[src/rtl/rv2t_pipeline_sequencer_if.sv]
// rv2t_pipeline_sequencer_if: control bundle between the RV2T sequencer and its core.
// master = sequencer (drives enables/pulses/count); slave = core side (drives flags).
// Signals: start, fetch_valid, ctl_LOAD/STORE/WFI/MRET, exception_illegal_instruction,
//   branch_taken, mem_ack, interrupt_pending (to sequencer); fetch/decode/exe/mem_enable,
//   pc_redirect, trap_enter, mret_out, mem_timeout_exception, retired_count, state_out.
interface rv2t_pipeline_sequencer_if #(
    parameter int COUNTER_BITS = 32
);
    logic                    start;
    logic                    fetch_valid;
    logic                    ctl_LOAD;
    logic                    ctl_STORE;
    logic                    ctl_WFI;
    logic                    ctl_MRET;
    logic                    exception_illegal_instruction;
    logic                    branch_taken;
    logic                    mem_ack;
    logic                    interrupt_pending;
    logic                    fetch_enable;
    logic                    decode_enable;
    logic                    exe_enable;
    logic                    mem_enable;
    logic                    pc_redirect;
    logic                    trap_enter;
    logic                    mret_out;
    logic                    mem_timeout_exception;
    logic [COUNTER_BITS-1:0] retired_count;
    logic [2:0]              state_out;

    modport master (
        input  start, fetch_valid,
        input  ctl_LOAD, ctl_STORE, ctl_WFI, ctl_MRET,
        input  exception_illegal_instruction,
        input  branch_taken, mem_ack, interrupt_pending,
        output fetch_enable, decode_enable,
        output exe_enable, mem_enable,
        output pc_redirect, trap_enter, mret_out,
        output mem_timeout_exception,
        output retired_count, state_out
    );

    modport slave (
        output start, fetch_valid,
        output ctl_LOAD, ctl_STORE, ctl_WFI, ctl_MRET,
        output exception_illegal_instruction,
        output branch_taken, mem_ack, interrupt_pending,
        input  fetch_enable, decode_enable,
        input  exe_enable, mem_enable,
        input  pc_redirect, trap_enter, mret_out,
        input  mem_timeout_exception,
        input  retired_count, state_out
    );
endinterface

[src/rtl/rv2t_pipeline_sequencer.sv]
// rv2t_pipeline_sequencer: multi-cycle FETCH/DECODE/EXEC/MEM sequencer with trap entry
// and retired-instruction counter. Ports: clk, reset_n (async, active low), sync_reset,
// bus (rv2t_pipeline_sequencer_if.master). Optional macro RV2T_MEM_TIMEOUT_EN adds a
// MEM-state timeout that traps with mem_timeout_exception.
module rv2t_pipeline_sequencer #(
    parameter int COUNTER_BITS       = 32,
    parameter int MEM_TIMEOUT_CYCLES = 255
) (
    input  logic clk,
    input  logic reset_n,
    input  logic sync_reset,
    rv2t_pipeline_sequencer_if.master bus
);

    typedef enum logic [2:0] {
        S_IDLE   = 3'd0,
        S_FETCH  = 3'd1,
        S_DECODE = 3'd2,
        S_EXEC   = 3'd3,
        S_MEM    = 3'd4,
        S_WFI    = 3'd5,
        S_TRAP   = 3'd6
    } state_t;

    state_t                  state_q;
    state_t                  state_d;
    logic                    retire;
    logic                    redir_d;
    logic                    mret_d;
    logic                    tmo_d;
    logic                    timeout_hit;
    logic [COUNTER_BITS-1:0] cnt_q;
    logic                    fetch_q;
    logic                    decode_q;
    logic                    exe_q;
    logic                    mem_q;
    logic                    redir_q;
    logic                    trap_q;
    logic                    mret_q;
    logic                    tmo_q;

`ifdef RV2T_MEM_TIMEOUT_EN
    localparam int TW_RAW = $clog2(MEM_TIMEOUT_CYCLES + 1);
    localparam int TW     = (TW_RAW > 8) ? TW_RAW : 8;

    logic [TW-1:0] tcnt_q;

    // Counter holds the number of ack-less MEM cycles already spent, so the
    // limit is hit in the MEM cycle that would make it MEM_TIMEOUT_CYCLES.
    assign timeout_hit = (state_q == S_MEM) && !bus.mem_ack &&
                         (tcnt_q == TW'(MEM_TIMEOUT_CYCLES - 1));

    always_ff @(posedge clk or negedge reset_n) begin
        if (!reset_n) begin
            tcnt_q <= '0;
        end else if (sync_reset) begin
            tcnt_q <= '0;
        end else if (state_q != S_MEM && state_d == S_MEM) begin
            tcnt_q <= '0;
        end else if (state_q == S_MEM && !bus.mem_ack) begin
            tcnt_q <= tcnt_q + TW'(1);
        end
    end
`else
    logic unused_timeout_cfg;

    assign unused_timeout_cfg = ^MEM_TIMEOUT_CYCLES;
    assign timeout_hit        = 1'b0;
`endif

    always_comb begin
        state_d = state_q;
        retire  = 1'b0;
        redir_d = 1'b0;
        mret_d  = 1'b0;
        tmo_d   = 1'b0;
        case (state_q)
            S_IDLE: begin
                if (bus.start) state_d = S_FETCH;
            end
            S_FETCH: begin
                if (bus.interrupt_pending) begin
                    state_d = S_TRAP;
                end else if (bus.fetch_valid) begin
                    state_d = S_DECODE;
                end
            end
            S_DECODE: begin
                state_d = S_EXEC;
            end
            S_EXEC: begin
                if (bus.exception_illegal_instruction) begin
                    state_d = S_TRAP;
                end else if (bus.ctl_LOAD || bus.ctl_STORE) begin
                    state_d = S_MEM;
                end else if (bus.ctl_WFI) begin
                    state_d = S_WFI;
                    retire  = 1'b1;
                end else begin
                    state_d = S_FETCH;
                    retire  = 1'b1;
                    redir_d = bus.branch_taken | bus.ctl_MRET;
                    mret_d  = bus.ctl_MRET;
                end
            end
            S_MEM: begin
                if (bus.mem_ack) begin
                    state_d = S_FETCH;
                    retire  = 1'b1;
                end else if (timeout_hit) begin
                    state_d = S_TRAP;
                    tmo_d   = 1'b1;
                end
            end
            S_WFI: begin
                if (bus.interrupt_pending) state_d = S_TRAP;
            end
            S_TRAP: begin
                state_d = S_FETCH;
            end
            default: begin
                state_d = S_IDLE;
            end
        endcase
    end

    // Outputs are decoded from the next state so they line up with the
    // state they belong to without a combinational path to the flags.
    always_ff @(posedge clk or negedge reset_n) begin
        if (!reset_n) begin
            state_q  <= S_IDLE;
            cnt_q    <= '0;
            fetch_q  <= 1'b0;
            decode_q <= 1'b0;
            exe_q    <= 1'b0;
            mem_q    <= 1'b0;
            redir_q  <= 1'b0;
            trap_q   <= 1'b0;
            mret_q   <= 1'b0;
            tmo_q    <= 1'b0;
        end else if (sync_reset) begin
            state_q  <= S_IDLE;
            cnt_q    <= '0;
            fetch_q  <= 1'b0;
            decode_q <= 1'b0;
            exe_q    <= 1'b0;
            mem_q    <= 1'b0;
            redir_q  <= 1'b0;
            trap_q   <= 1'b0;
            mret_q   <= 1'b0;
            tmo_q    <= 1'b0;
        end else begin
            state_q  <= state_d;
            fetch_q  <= (state_d == S_FETCH);
            decode_q <= (state_d == S_DECODE);
            exe_q    <= (state_d == S_EXEC);
            mem_q    <= (state_d == S_MEM);
            trap_q   <= (state_d == S_TRAP);
            redir_q  <= redir_d | (state_d == S_TRAP);
            mret_q   <= mret_d;
            tmo_q    <= tmo_d;
            if (retire) cnt_q <= cnt_q + COUNTER_BITS'(1);
        end
    end

    assign bus.fetch_enable          = fetch_q;
    assign bus.decode_enable         = decode_q;
    assign bus.exe_enable            = exe_q;
    assign bus.mem_enable            = mem_q;
    assign bus.pc_redirect           = redir_q;
    assign bus.trap_enter            = trap_q;
    assign bus.mret_out              = mret_q;
    assign bus.mem_timeout_exception = tmo_q;
    assign bus.retired_count         = cnt_q;
    assign bus.state_out             = state_q;

endmodule

[src/flat_wrapper.sv]
// flat-port wrapper written by rule: the top's interface ports become plain ports
module rv2t_pipeline_sequencer_flat 
#(
    parameter int COUNTER_BITS       = 32,
    parameter int MEM_TIMEOUT_CYCLES = 255
)
  (clk, reset_n, sync_reset, bus_start, bus_fetch_valid, bus_ctl_LOAD, bus_ctl_STORE, bus_ctl_WFI, bus_ctl_MRET, bus_exception_illegal_instruction, bus_branch_taken, bus_mem_ack, bus_interrupt_pending, bus_fetch_enable, bus_decode_enable, bus_exe_enable, bus_mem_enable, bus_pc_redirect, bus_trap_enter, bus_mret_out, bus_mem_timeout_exception, bus_retired_count, bus_state_out);
  rv2t_pipeline_sequencer_if #(.COUNTER_BITS(COUNTER_BITS)) bus_i ();
  input  logic clk;
  input  logic reset_n;
  input  logic sync_reset;
  input wire logic [$bits(bus_i.start)-1:0] bus_start;
  input wire logic [$bits(bus_i.fetch_valid)-1:0] bus_fetch_valid;
  input wire logic [$bits(bus_i.ctl_LOAD)-1:0] bus_ctl_LOAD;
  input wire logic [$bits(bus_i.ctl_STORE)-1:0] bus_ctl_STORE;
  input wire logic [$bits(bus_i.ctl_WFI)-1:0] bus_ctl_WFI;
  input wire logic [$bits(bus_i.ctl_MRET)-1:0] bus_ctl_MRET;
  input wire logic [$bits(bus_i.exception_illegal_instruction)-1:0] bus_exception_illegal_instruction;
  input wire logic [$bits(bus_i.branch_taken)-1:0] bus_branch_taken;
  input wire logic [$bits(bus_i.mem_ack)-1:0] bus_mem_ack;
  input wire logic [$bits(bus_i.interrupt_pending)-1:0] bus_interrupt_pending;
  output wire logic [$bits(bus_i.fetch_enable)-1:0] bus_fetch_enable;
  output wire logic [$bits(bus_i.decode_enable)-1:0] bus_decode_enable;
  output wire logic [$bits(bus_i.exe_enable)-1:0] bus_exe_enable;
  output wire logic [$bits(bus_i.mem_enable)-1:0] bus_mem_enable;
  output wire logic [$bits(bus_i.pc_redirect)-1:0] bus_pc_redirect;
  output wire logic [$bits(bus_i.trap_enter)-1:0] bus_trap_enter;
  output wire logic [$bits(bus_i.mret_out)-1:0] bus_mret_out;
  output wire logic [$bits(bus_i.mem_timeout_exception)-1:0] bus_mem_timeout_exception;
  output wire logic [$bits(bus_i.retired_count)-1:0] bus_retired_count;
  output wire logic [$bits(bus_i.state_out)-1:0] bus_state_out;
  assign bus_i.start = bus_start;
  assign bus_i.fetch_valid = bus_fetch_valid;
  assign bus_i.ctl_LOAD = bus_ctl_LOAD;
  assign bus_i.ctl_STORE = bus_ctl_STORE;
  assign bus_i.ctl_WFI = bus_ctl_WFI;
  assign bus_i.ctl_MRET = bus_ctl_MRET;
  assign bus_i.exception_illegal_instruction = bus_exception_illegal_instruction;
  assign bus_i.branch_taken = bus_branch_taken;
  assign bus_i.mem_ack = bus_mem_ack;
  assign bus_i.interrupt_pending = bus_interrupt_pending;
  assign bus_fetch_enable = bus_i.fetch_enable;
  assign bus_decode_enable = bus_i.decode_enable;
  assign bus_exe_enable = bus_i.exe_enable;
  assign bus_mem_enable = bus_i.mem_enable;
  assign bus_pc_redirect = bus_i.pc_redirect;
  assign bus_trap_enter = bus_i.trap_enter;
  assign bus_mret_out = bus_i.mret_out;
  assign bus_mem_timeout_exception = bus_i.mem_timeout_exception;
  assign bus_retired_count = bus_i.retired_count;
  assign bus_state_out = bus_i.state_out;
  rv2t_pipeline_sequencer #(.COUNTER_BITS(COUNTER_BITS), .MEM_TIMEOUT_CYCLES(MEM_TIMEOUT_CYCLES)) u_core (.clk(clk), .reset_n(reset_n), .sync_reset(sync_reset), .bus(bus_i));
endmodule
[config.mk]
export PLATFORM = ihp-sg13g2
export DESIGN_NAME = rv2t_pipeline_sequencer_flat
export DESIGN_NICKNAME = d
export VERILOG_FILES = /design/src/rtl/rv2t_pipeline_sequencer_if.sv /design/src/rtl/rv2t_pipeline_sequencer.sv /design/src/flat_wrapper.sv
export SDC_FILE = /design/constraint.sdc
export NUM_CORES = 1
export LEC_CHECK = 0
export BUFFER_PORTS_ARGS = -buffer_cell sg13g2_buf_2
export CAP_MARGIN = 25
export CORE_UTILIZATION = 59
export DETAILED_ROUTE_END_ITERATION = 10
export HOLD_SLACK_MARGIN = 0.06
export PLACE_DENSITY = 0.95
export SYNTH_ARGS = -nofsm -noshare
export SYNTH_HDL_FRONTEND = slang
export SYNTH_SLANG_ARGS = --single-unit
[constraint.sdc]
create_clock -name clk -period 2.66 [get_ports clk]
set_input_delay 0.266 -clock clk [delete_from_list [all_inputs] [get_ports clk]]
set_output_delay 0.266 -clock clk [all_outputs]
set_load 0.1 [all_outputs]
=== Yosys cells after proc, flatten, opt, wreduce, memory -nomap -nowiden ===
Index checks and enable logic that the tools add are counted.

* Add/sub/neg operators: 1
* Reduce and logical (&&, ||, !) cells: 3
* Bitwise logic cells: 2
* Equality and inequality tests: 11
* Muxes and demuxes: 31

{| class="wikitable"
|+ Operators with widths
! cell !! count
|-
| $mux W32 || 2
|-
| $add A32 B1 Y32 const B || 1
|-
| $mux W3 || 9
|-
| $pmux W3 S7 || 1
|-
| $mux W1 || 18
|-
| $eq A3 B3 Y1 const B || 5
|-
| $eq A3 B2 Y1 const B || 4
|-
| $eq A3 B1 Y1 const B || 2
|-
| $logic_not A3 Y1 || 1
|-
| $or A1 B1 Y1 || 2
|-
| $pmux W1 S2 || 1
|-
| $reduce_bool A2 Y1 || 1
|-
| $logic_or A1 B1 Y1 || 1
|}

* Register bits: 42
* Bits of input ports: 13
* Output and inout port bits: 43
* Logic and storage cells: 57

=== Logic depth before layout (Yosys ltp) ===
Gate-level depths: netlist (run 1).

* Depth in word-level cells: 7
* Gate-level depth with buffers: 9
* Gate-level depth less buffers: 5

=== Worst setup path after synthesis (run 1) ===
OpenSTA, ideal clock, no wires.

* Path kind: reg-to-reg
* From: register u_core.cnt_q[3], in the netlist u_core.bus.retired_count[3]
* To: register u_core.cnt_q[30], in the netlist u_core.bus.retired_count[30]
* Buffers on the path: 2
* Setup time: 0.126 ns
* Arrival: 1.457 ns
* Clock period less this slack: 1.583 ns
* Cell stages (with the launch flop): 8
* Setup slack: 1.077 ns
* Required time: 2.534 ns
* Path through: dfrbpq_1 -> buf_8 -> nand4_1 -> nor3_2 -> buf_8 -> nand4_1 -> or3_1 -> a21oi_1

* Word-level cells in the longest chain between the ends: 3

{| class="wikitable"
|+ RTL lines
! element !! line !! RTL
|-
| start, declared || rv2t_pipeline_sequencer.sv:32 || <nowiki>logic [COUNTER_BITS-1:0] cnt_q;</nowiki>
|-
| start signal, assigned || rv2t_pipeline_sequencer.sv:162 || <nowiki>if (retire) cnt_q <= cnt_q + COUNTER_BITS'(1);</nowiki>
|-
| $add A32 B1 Y32 || rv2t_pipeline_sequencer.sv:162 ||
|-
| $mux W32 || rv2t_pipeline_sequencer.sv:162 ||
|-
| $mux W32 || rv2t_pipeline_sequencer.sv:141 || <nowiki>end else if (sync_reset) begin</nowiki>
|}

Every way passes these cells. The select of a mux whose other input is x is not followed.
A chain may end at the register's enable or synchronous reset.

=== Worst setup path in the final report (run 1) ===
* From: register u_core.state_q[1], in the netlist u_core.bus.state_out[1]
* To: register u_core.cnt_q[20], in the netlist u_core.bus.retired_count[20]

* Word-level cells in the longest chain between the ends: 3
* Elaborated cells between the ends (all ways): 4
* Those cells by class: eq/ne (2); mux (1); reduce/logical (1)

{| class="wikitable"
|+ RTL lines
! element !! line !! RTL
|-
| start, declared || rv2t_pipeline_sequencer.sv:25 || <nowiki>state_t state_q;</nowiki>
|-
| start signal, assigned || rv2t_pipeline_sequencer.sv:153 || <nowiki>state_q <= state_d;</nowiki>
|-
| $eq A3 B3 Y1 or $eq A3 B2 Y1 (tied branches) || rv2t_pipeline_sequencer.sv:77 || <nowiki>case (state_q)</nowiki>
|-
| $pmux W1 S2 (*) || rv2t_pipeline_sequencer.sv:77 ||
|-
| $reduce_bool A2 Y1 (no line) (*) || -- ||
|}

Mark *: on every way between the ends. The rest lies on a longest branch, timed or not.

==> impl_metrics.env, run 1 <==
export IMPL_grt_max_degree=9
export IMPL_cp_data_arrival_time_ps=1830
export IMPL_power_density_nw_per_um2=263.9
export IMPL_insertion_delay_ps=220
export IMPL_clkSinkCount=42
export IMPL_synth_avg_cell_area_um2=16.48
export IMPL_drt_wl_total_um=7963
export IMPL_status="finished clean"
export IMPL_synth_top_flop_cell="dfrbpq_1"
export IMPL_synth_cells=251
export IMPL_gp_congestion=0.5728
export IMPL_seq_area_um2=2058
export IMPL_cts_setup_buffers=0
export IMPL_rsz0062_at_grt="false"
export IMPL_drv_cap=0
export IMPL_portBuffers=54
export IMPL_fin_skew_ps=5.111
export IMPL_finalCritPeriodShare=0.6515
export IMPL_worstPathRequired_ps=2750
export IMPL_path_clk_slew_ps=40
export IMPL_cp_common_cell="buf_1"
export IMPL_synthTopCellsByArea="dfrbpq_1, a21oi_1, o21ai_1"
export IMPL_die_h_um=118.7
export IMPL_antenna_found_initial=0
export IMPL_synth_most_common_cell="dfrbpq_1"
export IMPL_grt_pass1_vias=2098
export IMPL_cpPeakStageDelay_ps=310
export IMPL_multiInputGateArea_um2=1818
export IMPL_synth_seq_cells=42
export IMPL_vdd_ir_drop_worst_mv=2.302
export IMPL_viasPerCell=6.298
export IMPL_num_io_pins=56
export IMPL_tapCellCount=0
export IMPL_fillers=290
export IMPL_fanout_violations=0
export IMPL_die_w_um=118.7
export IMPL_cts_tree="done"
export IMPL_hold_class="primary input to flop"
export IMPL_grt_pass1_wl_um=13060
export IMPL_synth_area_um2=4137
export IMPL_slew_headroom=0.8582
export IMPL_worstPathMaxFanout=8
export IMPL_layout_nets=335
export IMPL_hpwl_um=6228
export IMPL_slew_violations=0
export IMPL_core_um2=6592
export IMPL_setup_violations_final=0
export IMPL_max_freq_mhz=577.0
export IMPL_ys_warn_count=1
export IMPL_ys_top_cells_by_count="dfrbpq_1, a21oi_1, o21ai_1"
export IMPL_dr_wl_metal4_um=299
export IMPL_synth_area_leader_cell="dfrbpq_1"
export IMPL_htree_num_levels=3
export IMPL_finalSetupTns_ps=0
export IMPL_start_kind="flop"
export IMPL_root_buffer="buf_4"
export IMPL_syn2layout_area_growth_pct=14.91
export IMPL_grt_remaining_overflow=0
export IMPL_wl_metal2_um=4260
export IMPL_wl_metal3_um=3403
export IMPL_finalHoldViolCount=0
export IMPL_worstSetupPathType="flop to flop"
export IMPL_start_util=0.6276
export IMPL_period_needed_ps=1733
export IMPL_dieArea_um2=14100
export IMPL_drc=0
export IMPL_leakage_nw=142.8
export IMPL_crit_chain="nand2b_1 -> nor4_2 -> o21ai_1 -> buf_1 -> buf_1 -> or3_1 -> a21oi_1"
export IMPL_worst_path_buf_inv=2
export IMPL_antenna_cells=0
export IMPL_drive_above_1_share=0.2055
export IMPL_num_rows=21
export IMPL_vias=2053
export IMPL_tightest_slew_ps=355.6
export IMPL_ant_nets=0
export IMPL_cts_buffer_depth=2
export IMPL_grt_total_usage=0.08166
export IMPL_yosysSeqAreaShare=0.4974
export IMPL_drtIter0Drc=179
export IMPL_worst_path_max_delay_cell="nor4_2"
export IMPL_wl_per_cell_um=24.43
export IMPL_cp_end_kind="flop"
export IMPL_numCtsBuffers=9
export IMPL_drt_pass1_iterations=4
export IMPL_yosysUniqueCellTypes=30
export IMPL_cts_resized=0
export IMPL_synth_top_area_share=0.4974
export IMPL_synth_nets=264
export IMPL_finalPower_w=0.001255
export IMPL_cts_hold_buf=0
export IMPL_path_delay_family="simple AND/OR/NAND/NOR gates"
[report_power, final]
group	internal [W]	total (W)	switching, W
registers	0.000866	0.000872	0.00000554
logic	0.0000261	0.000107	0.0000804
clock network	0.000131	0.000276	0.000145
total	0.00102	0.00125	0.000231
[final cells by class]
cell class / count / share of cell area
flip-flops and latches: 42 / 0.4328
clock inverters: 6 / 0.006870
multi-input cells: 181 / 0.3824
inverters: 12 / 0.01374
clock buffers: 9 / 0.02748
tie cells: 1 / 0.001527
repair buffers: 75 / 0.1351
[through the flow]
step / cells / util / area [um^2] / worst slack [ps] / hold WS, ps
finish: 326 / 0.7212 / 4754 / 926.9 / 194.0
global route: 326 / 0.7212 / 4754 / 800.6 / 176.7
CTS: 326 / 0.7212 / 4754 / 951.6 / 184.4
detailed placement: 311 / 0.6964 / 4590 / 899.0 / 324.6
global placement: 311 / 0.6964 / 4590 / 1001 / 306.2
floorplan: 251 / - / 4137 / 1077 / 327.3
[layer usage]
| layer | vias to the layer above | global-route usage | part of all wire |
|---|---|---|---|
| Metal5 | - | 0 | 0 |
| Metal4 | 0 | 0.002022 | 0.038 |
| Metal3 | 61 | 0.1186 | 0.43 |
| Metal2 | 919 | 0.2187 | 0.53 |
| Metal1 | 1073 | - | - |
[logic make-up (layout without fill, tap and decap cells)]
group,Yosys count,after routing,share of synthesized area
other,1,1,0.001754
buffers and inverters,27,102,0.06140
AO/OA/AOI/OAI,60,60,0.1333
XOR/XNOR,10,10,0.03509
flip-flops,42,42,0.4974
AND/OR/NAND/NOR,111,111,0.2711
[state kept, by name, indices dropped and copies added (netlist names)]
name and cells:
u_core.bus.exe_enable 1, u_core.bus.mret_out 1, u_core.bus.mem_enable 1, u_core.bus.retired_count 32, u_core.bus.pc_redirect 1, u_core.bus.fetch_enable 1
u_core.bus.trap_enter 1, u_core.bus.decode_enable 1, u_core.bus.state_out 3
[cells in the final DEF, fill, tap and decap left out, drive strengths merged]
master  instances
nor2           21
a21o            2
inv            18
nand3          10
nand3b          1
or4             1
and3            3
nor2b           3
a21oi          29
nand2b          5
buf            84
and2            5
nand4          18
nor3           10
tielo           1
xor2            1
xnor2           9
o21ai          29
nor4            4
dfrbpq         42
or3            21
nand2           8
and4            1
[final timing paths]
path                       depth (start not counted)                                     start  slack (ps)                                       end
min in group asynchronous                          2                                   reset_n         420           u_core.bus.mem_enable$_DFF_PN0_
setup / recovery                                   7         u_core.bus.state_out[1]$_DFF_PN0_         930  u_core.bus.retired_count[20]$_DFFE_PN0P_
hold / removal                                     2                              bus_ctl_MRET         190             u_core.bus.mret_out$_DFF_PN0_
setup reg to reg                                   7         u_core.bus.state_out[1]$_DFF_PN0_         930  u_core.bus.retired_count[20]$_DFFE_PN0P_
hold reg to reg                                    2  u_core.bus.retired_count[17]$_DFFE_PN0P_         340  u_core.bus.retired_count[17]$_DFFE_PN0P_
max in group asynchronous                          4                                   reset_n        1760  u_core.bus.retired_count[31]$_DFFE_PN0P_
[worst register-to-register path, delay by kind of cell, from the launching register on]
family | cells | stage delay, ps
buffers and inverters | 2 | 360
AO/OA/AOI/OAI | 2 | 350
AND/OR/NAND/NOR | 3 | 640
flip-flops | 1 | 260
(Power assumes the default switching activity.)
==> inputs of run 2 (changes only) <==
--- a/config.mk
+++ b/config.mk
@@ -7,10 +7,10 @@
 export LEC_CHECK = 0
 export BUFFER_PORTS_ARGS = -buffer_cell sg13g2_buf_2
 export CAP_MARGIN = 25
-export CORE_UTILIZATION = 59
+export CORE_UTILIZATION = 55
 export DETAILED_ROUTE_END_ITERATION = 10
 export HOLD_SLACK_MARGIN = 0.06
-export PLACE_DENSITY = 0.95
+export PLACE_DENSITY = 0.9
 export SYNTH_ARGS = -nofsm -noshare
 export SYNTH_HDL_FRONTEND = slang
 export SYNTH_SLANG_ARGS = --single-unit
==> constraint.sdc (replaced) <==
create_clock -name clk -period 1.8 [get_ports clk]
set_input_delay 0.18 -clock clk [delete_from_list [all_inputs] [get_ports clk]]
set_output_delay 0.18 -clock clk [all_outputs]
set_load 0.1 [all_outputs]
==> impl_metrics.env, run 2 (same netlist as run 1, synthesis figures left out) <==
export IMPL_tightest_slew_ps=372.7
export IMPL_largest_reg_flops=32
export IMPL_fanout_violations=0
export IMPL_num_io_pins=56
export IMPL_grt_pass1_wl_um=12640
export IMPL_hpwl_um=6158
export IMPL_p_switching_w=0.0003386
export IMPL_top_layer="Metal4"
export IMPL_portBuffers=54
export IMPL_rsz0062_at_grt="false"
export IMPL_hold_ws_ps=109.2
export IMPL_p_int_w=0.001513
export IMPL_seqPwrFrac=0.696
export IMPL_cp_end_kind="flop"
export IMPL_tapCellCount=0
export IMPL_num_rows=22
export IMPL_grt_max_degree=9
export IMPL_wl_metal3_um=3033
export IMPL_slew_violations=0
export IMPL_grt_pass1_vias=2040
export IMPL_finalCritPeriodShare=0.7964
export IMPL_rr_worst_depth=6
export IMPL_htree_num_levels=3
export IMPL_cts_hold_buf=0
export IMPL_worst_path_max_delay_cell="dfrbpq_1"
export IMPL_insertion_delay_ps=240
export IMPL_mostFrequentLayoutCell="buf_2"
export IMPL_die_w_um=121.7
export IMPL_holdPathStages=2
export IMPL_clkSinkCount=42
export IMPL_swShare=0.1829
export IMPL_status="finished clean"
export IMPL_cts_setup_buffers=0
export IMPL_cts_buffer_depth=2
export IMPL_drc=0
export IMPL_die_h_um=121.7
export IMPL_hold_class="primary input to flop"
export IMPL_drt_wl_total_um=7828
export IMPL_finalPower_w=0.001851
export IMPL_period_needed_ps=1434
export IMPL_numCtsBuffers=9
export IMPL_start_util=0.5758
export IMPL_drv_cap=0
export IMPL_path_delay_family="simple AND/OR/NAND/NOR gates"
export IMPL_vdd_ir_drop_worst_mv=3.294
export IMPL_root_buffer="buf_4"
export IMPL_p_comb_frac=0.084
export IMPL_finalHoldViolCount=0
export IMPL_viasPerCell=6.225
export IMPL_syn2layout_area_growth_pct=15.44
export IMPL_wl_per_cell_um=23.79
export IMPL_wl_metal2_um=4521
export IMPL_finalSetupTns_ps=0
export IMPL_setup_violations_final=0
export IMPL_cts_resized=0
export IMPL_ant_nets=0
export IMPL_worstPathMaxFanout=8
export IMPL_core_um2=7185
export IMPL_crit_chain="nand4_1 -> nor3_2 -> buf_1 -> nand4_1 -> or3_1 -> a21oi_1"
export IMPL_path_clk_slew_ps=50
export IMPL_worstSetupPathType="flop to flop"
export IMPL_vias=2048
export IMPL_grt_total_usage=0.07732
export IMPL_drt_pass1_iterations=4
export IMPL_worstPathRequired_ps=1910
export IMPL_cp_common_cell="nand4_1"
export IMPL_antenna_found_initial=0
export IMPL_drtIter0Drc=110
export IMPL_r2r_start="u_core.bus.retired_count[3]$_DFFE_PN0P_"
export IMPL_layout_nets=338
export IMPL_max_freq_mhz=697.6
export IMPL_antenna_cells=0
export IMPL_cts_tree="done"
export IMPL_drive_above_1_share=0.2036
export IMPL_dieArea_um2=14820
export IMPL_gp_congestion=0.4824
export IMPL_min_to="u_core.bus.mret_out$_DFF_PN0_"
export IMPL_fin_skew_ps=9.237
export IMPL_r2r_slack_ps=370
export IMPL_slew_headroom=0.8514
export IMPL_timing_rr_end="u_core.bus.retired_count[25]$_DFFE_PN0P_"
export IMPL_worst_path_buf_inv=1
export IMPL_dr_wl_metal4_um=272
export IMPL_cp_data_arrival_time_ps=1540
export IMPL_grt_remaining_overflow=0
export IMPL_clock_power_share=0.220
export IMPL_cpPeakStageDelay_ps=250
export IMPL_start_kind="flop"
export IMPL_leakage_nw=170.4
export IMPL_layout_common_cells="buf_2, dfrbpq_1, a21oi_1, o21ai_1, buf_1"
export IMPL_min_from="bus_ctl_MRET"
export IMPL_power_density_nw_per_um2=387.7
[run 2: cell types whose count changed in the layout (fill, tap and decap cells not counted), sizes merged]
cell,delta
buf,+3
[run 2: layer usage]
metal   up-vias  GRT usage
Metal3       64     0.1044
Metal4        0          0
Metal2      902     0.2186
Metal1     1082          -
Metal5        -          0
[run 2: area by class of cell]
type | count | area, um^2
timing repair buffer | 78 | 664.1
clock inverter | 6 | 32.66
tie | 1 | 7.258
multi-input combinational | 181 | 1818
clock buffer | 9 | 130.6
fill | 372 | 2410
sequential | 42 | 2058
inverter | 12 | 65.32
[run 2: how the worst max path moves through the flow]
stage,slack (ps),startpoint,to,depth (start not counted)
floorplan,220,u_core.bus.retired_count[3]$_DFFE_PN0P_,u_core.bus.retired_count[30]$_DFFE_PN0P_,7
global placement,460,u_core.bus.retired_count[3]$_DFFE_PN0P_,u_core.bus.retired_count[25]$_DFFE_PN0P_,6
detailed placement,410,u_core.bus.retired_count[3]$_DFFE_PN0P_,u_core.bus.retired_count[25]$_DFFE_PN0P_,6
CTS,370,u_core.bus.retired_count[3]$_DFFE_PN0P_,u_core.bus.retired_count[25]$_DFFE_PN0P_,6
global route,230,u_core.bus.retired_count[4]$_DFFE_PN0P_,u_core.bus.retired_count[22]$_DFFE_PN0P_,6
finish,370,u_core.bus.retired_count[3]$_DFFE_PN0P_,u_core.bus.retired_count[25]$_DFFE_PN0P_,6
[run 2: worst reg2reg max path, delay by kind of cell, from the launching register on]
family	cells	stage delay [ps]
compound gates	1	80
buf+inv	1	200
flops	1	250
simple gates	4	760
[run 2: stage by stage]
step | utilization | cells | setup WS (ps) | cell area (um^2)
final | 0.6646 | 329 | 366.5 | 4776
after global routing | 0.6646 | 329 | 234.1 | 4776
after CTS | 0.6646 | 329 | 368.2 | 4776
after detailed placement | 0.6419 | 314 | 408.3 | 4612
after global placement | 0.6419 | 314 | 461.9 | 4612
after floorplan | - | 251 | 216.8 | 4137
[run 2: power groups by stage]
| stage | sequential (W) | clock [W] | combinational (W) |
|---|---|---|---|
| floorplan | 0.00136 | 0 | 0.0000550 |
| global placement | 0.00130 | 0 | 0.000154 |
| detailed placement | 0.00130 | 0 | 0.000157 |
| CTS | 0.00129 | 0.000412 | 0.000157 |
| global route | 0.00129 | 0.000453 | 0.000166 |
| finish | 0.00129 | 0.000407 | 0.000156 |
==> inputs of run 3 (changes only) <==
--- a/config.mk
+++ b/config.mk
@@ -5,12 +5,13 @@
 export SDC_FILE = /design/constraint.sdc
 export NUM_CORES = 1
 export LEC_CHECK = 0
+export ABC_AREA = 1
 export BUFFER_PORTS_ARGS = -buffer_cell sg13g2_buf_2
 export CAP_MARGIN = 25
-export CORE_UTILIZATION = 55
+export CORE_UTILIZATION = 48
 export DETAILED_ROUTE_END_ITERATION = 10
 export HOLD_SLACK_MARGIN = 0.06
-export PLACE_DENSITY = 0.9
+export PLACE_DENSITY = 0.85
 export SYNTH_ARGS = -nofsm -noshare
 export SYNTH_HDL_FRONTEND = slang
 export SYNTH_SLANG_ARGS = --single-unit
==> constraint.sdc (replaced) <==
create_clock -name clk -period 1.2 [get_ports clk]
set_input_delay 0.12 -clock clk [delete_from_list [all_inputs] [get_ports clk]]
set_output_delay 0.12 -clock clk [all_outputs]
set_load 0.1 [all_outputs]
==> impl_metrics.env, run 3 <==
export IMPL_p_int_w=0.002360
export IMPL_tightest_slew_ps=245.4
export IMPL_finalSetupTns_ps=-1955
export IMPL_grt_remaining_overflow=0
export IMPL_antenna_found_initial=0
export IMPL_finalPower_w=0.002999
export IMPL_drive_above_1_share=0.4368
export IMPL_grt_total_usage=0.07404
export IMPL_gp_congestion=0.5028
export IMPL_ant_nets=0
export IMPL_vdd_ir_drop_worst_mv=5.556
export IMPL_num_rows=22
export IMPL_slew_headroom=0.9021
export IMPL_violations="setup timing"
export IMPL_synth_area_um2=3661
export IMPL_grt_pass1_wl_um=12100
export IMPL_path_depth=9
export IMPL_hold_ws_ps=94.31
export IMPL_fanout_violations=0
export IMPL_path_delay_family="simple AND/OR/NAND/NOR gates"
export IMPL_viasPerCell=5.497
export IMPL_drv_cap=0
export IMPL_drt_pass1_iterations=4
export IMPL_start_kind="flop"
export IMPL_ys_top_cells_by_count="nor2_1, dfrbpq_1, inv_1, nor3_1, nand2_1"
export IMPL_wl_per_cell_um=21.91
export IMPL_worstSetupPathType="flop to flop"
export IMPL_finalHoldViolCount=0
export IMPL_drt_wl_total_um=8325
export IMPL_vias=2089
export IMPL_die_w_um=122.3
export IMPL_setup_violations_final=21
export IMPL_period_needed_ps=1417
export IMPL_start_util=0.5068
export IMPL_drc=0
export IMPL_yosysUniqueCellTypes=27
export IMPL_r2r_start="u_core.bus.retired_count[1]$_DFFE_PN0P_"
export IMPL_min_from="bus_branch_taken"
export IMPL_crit_start="u_core.bus.retired_count[1]$_DFFE_PN0P_"
export IMPL_worstPathRequired_ps=1310
export IMPL_postLayoutSetupSlackWorst_ps=-216.9
export IMPL_synth_top_area_share=0.5619
export IMPL_die_h_um=122.3
export IMPL_synth_cells=233
export IMPL_synth_most_common_cell="nor2_1"
export IMPL_insertion_delay_ps=240
export IMPL_fin_util=0.7220
export IMPL_cpPeakStageDelay_ps=200
export IMPL_synth_seq_cells=42
export IMPL_slew_violations=0
export IMPL_hold_class="primary input to flop"
export IMPL_core_um2=7225
export IMPL_swShare=0.2130
export IMPL_synth_avg_cell_area_um2=15.71
export IMPL_synth_top_flop_cell="dfrbpq_1"
export IMPL_hpwl_um=6034
export IMPL_worst_path_max_delay_cell="dfrbpq_2"
export IMPL_holdPathStages=3
export IMPL_tapCellCount=0
export IMPL_grt_max_degree=9
export IMPL_worstPathMaxFanout=4
export IMPL_max_freq_mhz=705.8
export IMPL_synth_area_leader_cell="dfrbpq_1"
export IMPL_synth_nets=246
export IMPL_rsz0062_at_grt="true"
export IMPL_yosysSeqAreaShare=0.5619
export IMPL_synthTopCellsByArea="dfrbpq_1, nor2_1, nor3_1"
export IMPL_finalCritPeriodShare=1.181
export IMPL_syn2layout_area_growth_pct=42.47
export IMPL_ys_warn_count=1
export IMPL_root_buffer="buf_4"
export IMPL_antenna_cells=0
export IMPL_layout_common_cells="buf_2, buf_1, inv_1, nor2_1, dfrbpq_2"
export IMPL_p_switching_w=0.0006387
export IMPL_layout_nets=388
export IMPL_cp_common_cell="nor3_2"
export IMPL_power_density_nw_per_um2=574.9
export IMPL_fillers=326
export IMPL_cts_tree="done"
export IMPL_worst_path_buf_inv=0
export IMPL_leakage_nw=162.2
export IMPL_drtIter0Drc=188
export IMPL_cts_buffer_depth=2
export IMPL_status="finished, violations left"
export IMPL_rr_worst_depth=9
export IMPL_clkSinkCount=42
export IMPL_grt_pass1_vias=1994
export IMPL_clock_power_share=0.211
export IMPL_mostFrequentLayoutCell="buf_2"
export IMPL_num_io_pins=56
export IMPL_dieArea_um2=14970
export IMPL_numCtsBuffers=9
export IMPL_path_clk_slew_ps=50
export IMPL_seqPwrFrac=0.658
export IMPL_cp_end_kind="flop"
export IMPL_fin_skew_ps=10.36
export IMPL_htree_num_levels=3
export IMPL_p_comb_frac=0.131
export IMPL_crit_chain="nand2_2 -> nor3_2 -> nand4_1 -> nor3_2 -> nand4_1 -> nor3_2 -> nand3_1 -> nand2b_2 -> nor2b_2"
export IMPL_portBuffers=54
export IMPL_largest_reg_flops=32
export IMPL_cp_data_arrival_time_ps=1530
## run 3: repair_timing
| action | CTS | global route |
|---|---|---|
| hold buffers | 1 | 0 |
| pin swaps | 8 | 12 |
| setup buffers | 10 | 8 |
| setup endpoints to repair | 18 | 27 |
| gates resized for setup | 15 | 27 |
| hold endpoints to repair | 1 | 0 |
## run 3: cell type report
cell class | instances | area, um^2 | area share
timing repair buffer | 135 | 1165 | 0.2233
clock buffer | 10 | 137.9 | 0.02643
tie | 1 | 7.258 | 0.001391
inverter | 32 | 188.7 | 0.03617
clock inverter | 6 | 32.66 | 0.006261
multi-input combinational | 154 | 1573 | 0.3016
sequential | 42 | 2112 | 0.4049
## run 3: final timing paths
| check | end | slack [ps] |
|---|---|---|
| max in group asynchronous | u_core.bus.mret_out$_DFF_PN0_ | 690 |
| max reg2reg | u_core.bus.retired_count[17]$_DFFE_PN0P_ | -220 |
| max | u_core.bus.retired_count[17]$_DFFE_PN0P_ | -220 |
| min reg2reg | u_core.bus.retired_count[24]$_DFFE_PN0P_ | 310 |
| min | u_core.bus.pc_redirect$_DFF_PN0_ | 90 |
| min in group asynchronous | u_core.bus.retired_count[12]$_DFFE_PN0P_ | 130 |
## run 3: cell families after synthesis
| family | share of synthesized area |
|---|---|
| and+or+nand+nor | 0.3424 |
| DFF | 0.5619 |
| buffers and inverters | 0.05798 |
| AOI/OAI and AO/OA | 0.03568 |
| other | 0.001982 |
## run 3: power by group through the flow
stage | clock network [W] | registers [W] | logic [W]
after floorplan | 0 | 0.00216 | 0.0000901
after global placement | 0 | 0.00200 | 0.000380
after detailed placement | 0 | 0.00200 | 0.000385
after CTS | 0.000642 | 0.00197 | 0.000389
after global routing | 0.000703 | 0.00197 | 0.000420
final | 0.000633 | 0.00197 | 0.000391
## run 3: worst reg2reg max path, stage delays in order, from the launching register on
cell and delay [ps]:
dfrbpq_2 200, nand2_2 60, nor3_2 100, nand4_1 180
nor3_2 130, nand4_1 150, nor3_2 160, nand3_1 150
nand2b_2 60, nor2b_2 110
## run 3: layer usage
layer / vias up / track usage / routed length, um
Metal2: 942 / 0.2003 / 4647
Metal4: 0 / 0 / 288
Metal5: - / 0 / 0
Metal1: 1081 / - / -
Metal3: 66 / 0.1070 / 3389
## run 3: through the flow
step	cell area, um^2	setup slack [ps]	cells
floorplan	3761	-352.2	233
global placement	4728	-56.23	351
detailed placement	4728	-154.9	351
CTS	5057	-147.7	378
global route	5216	-348.3	380
finish	5216	-216.9	380
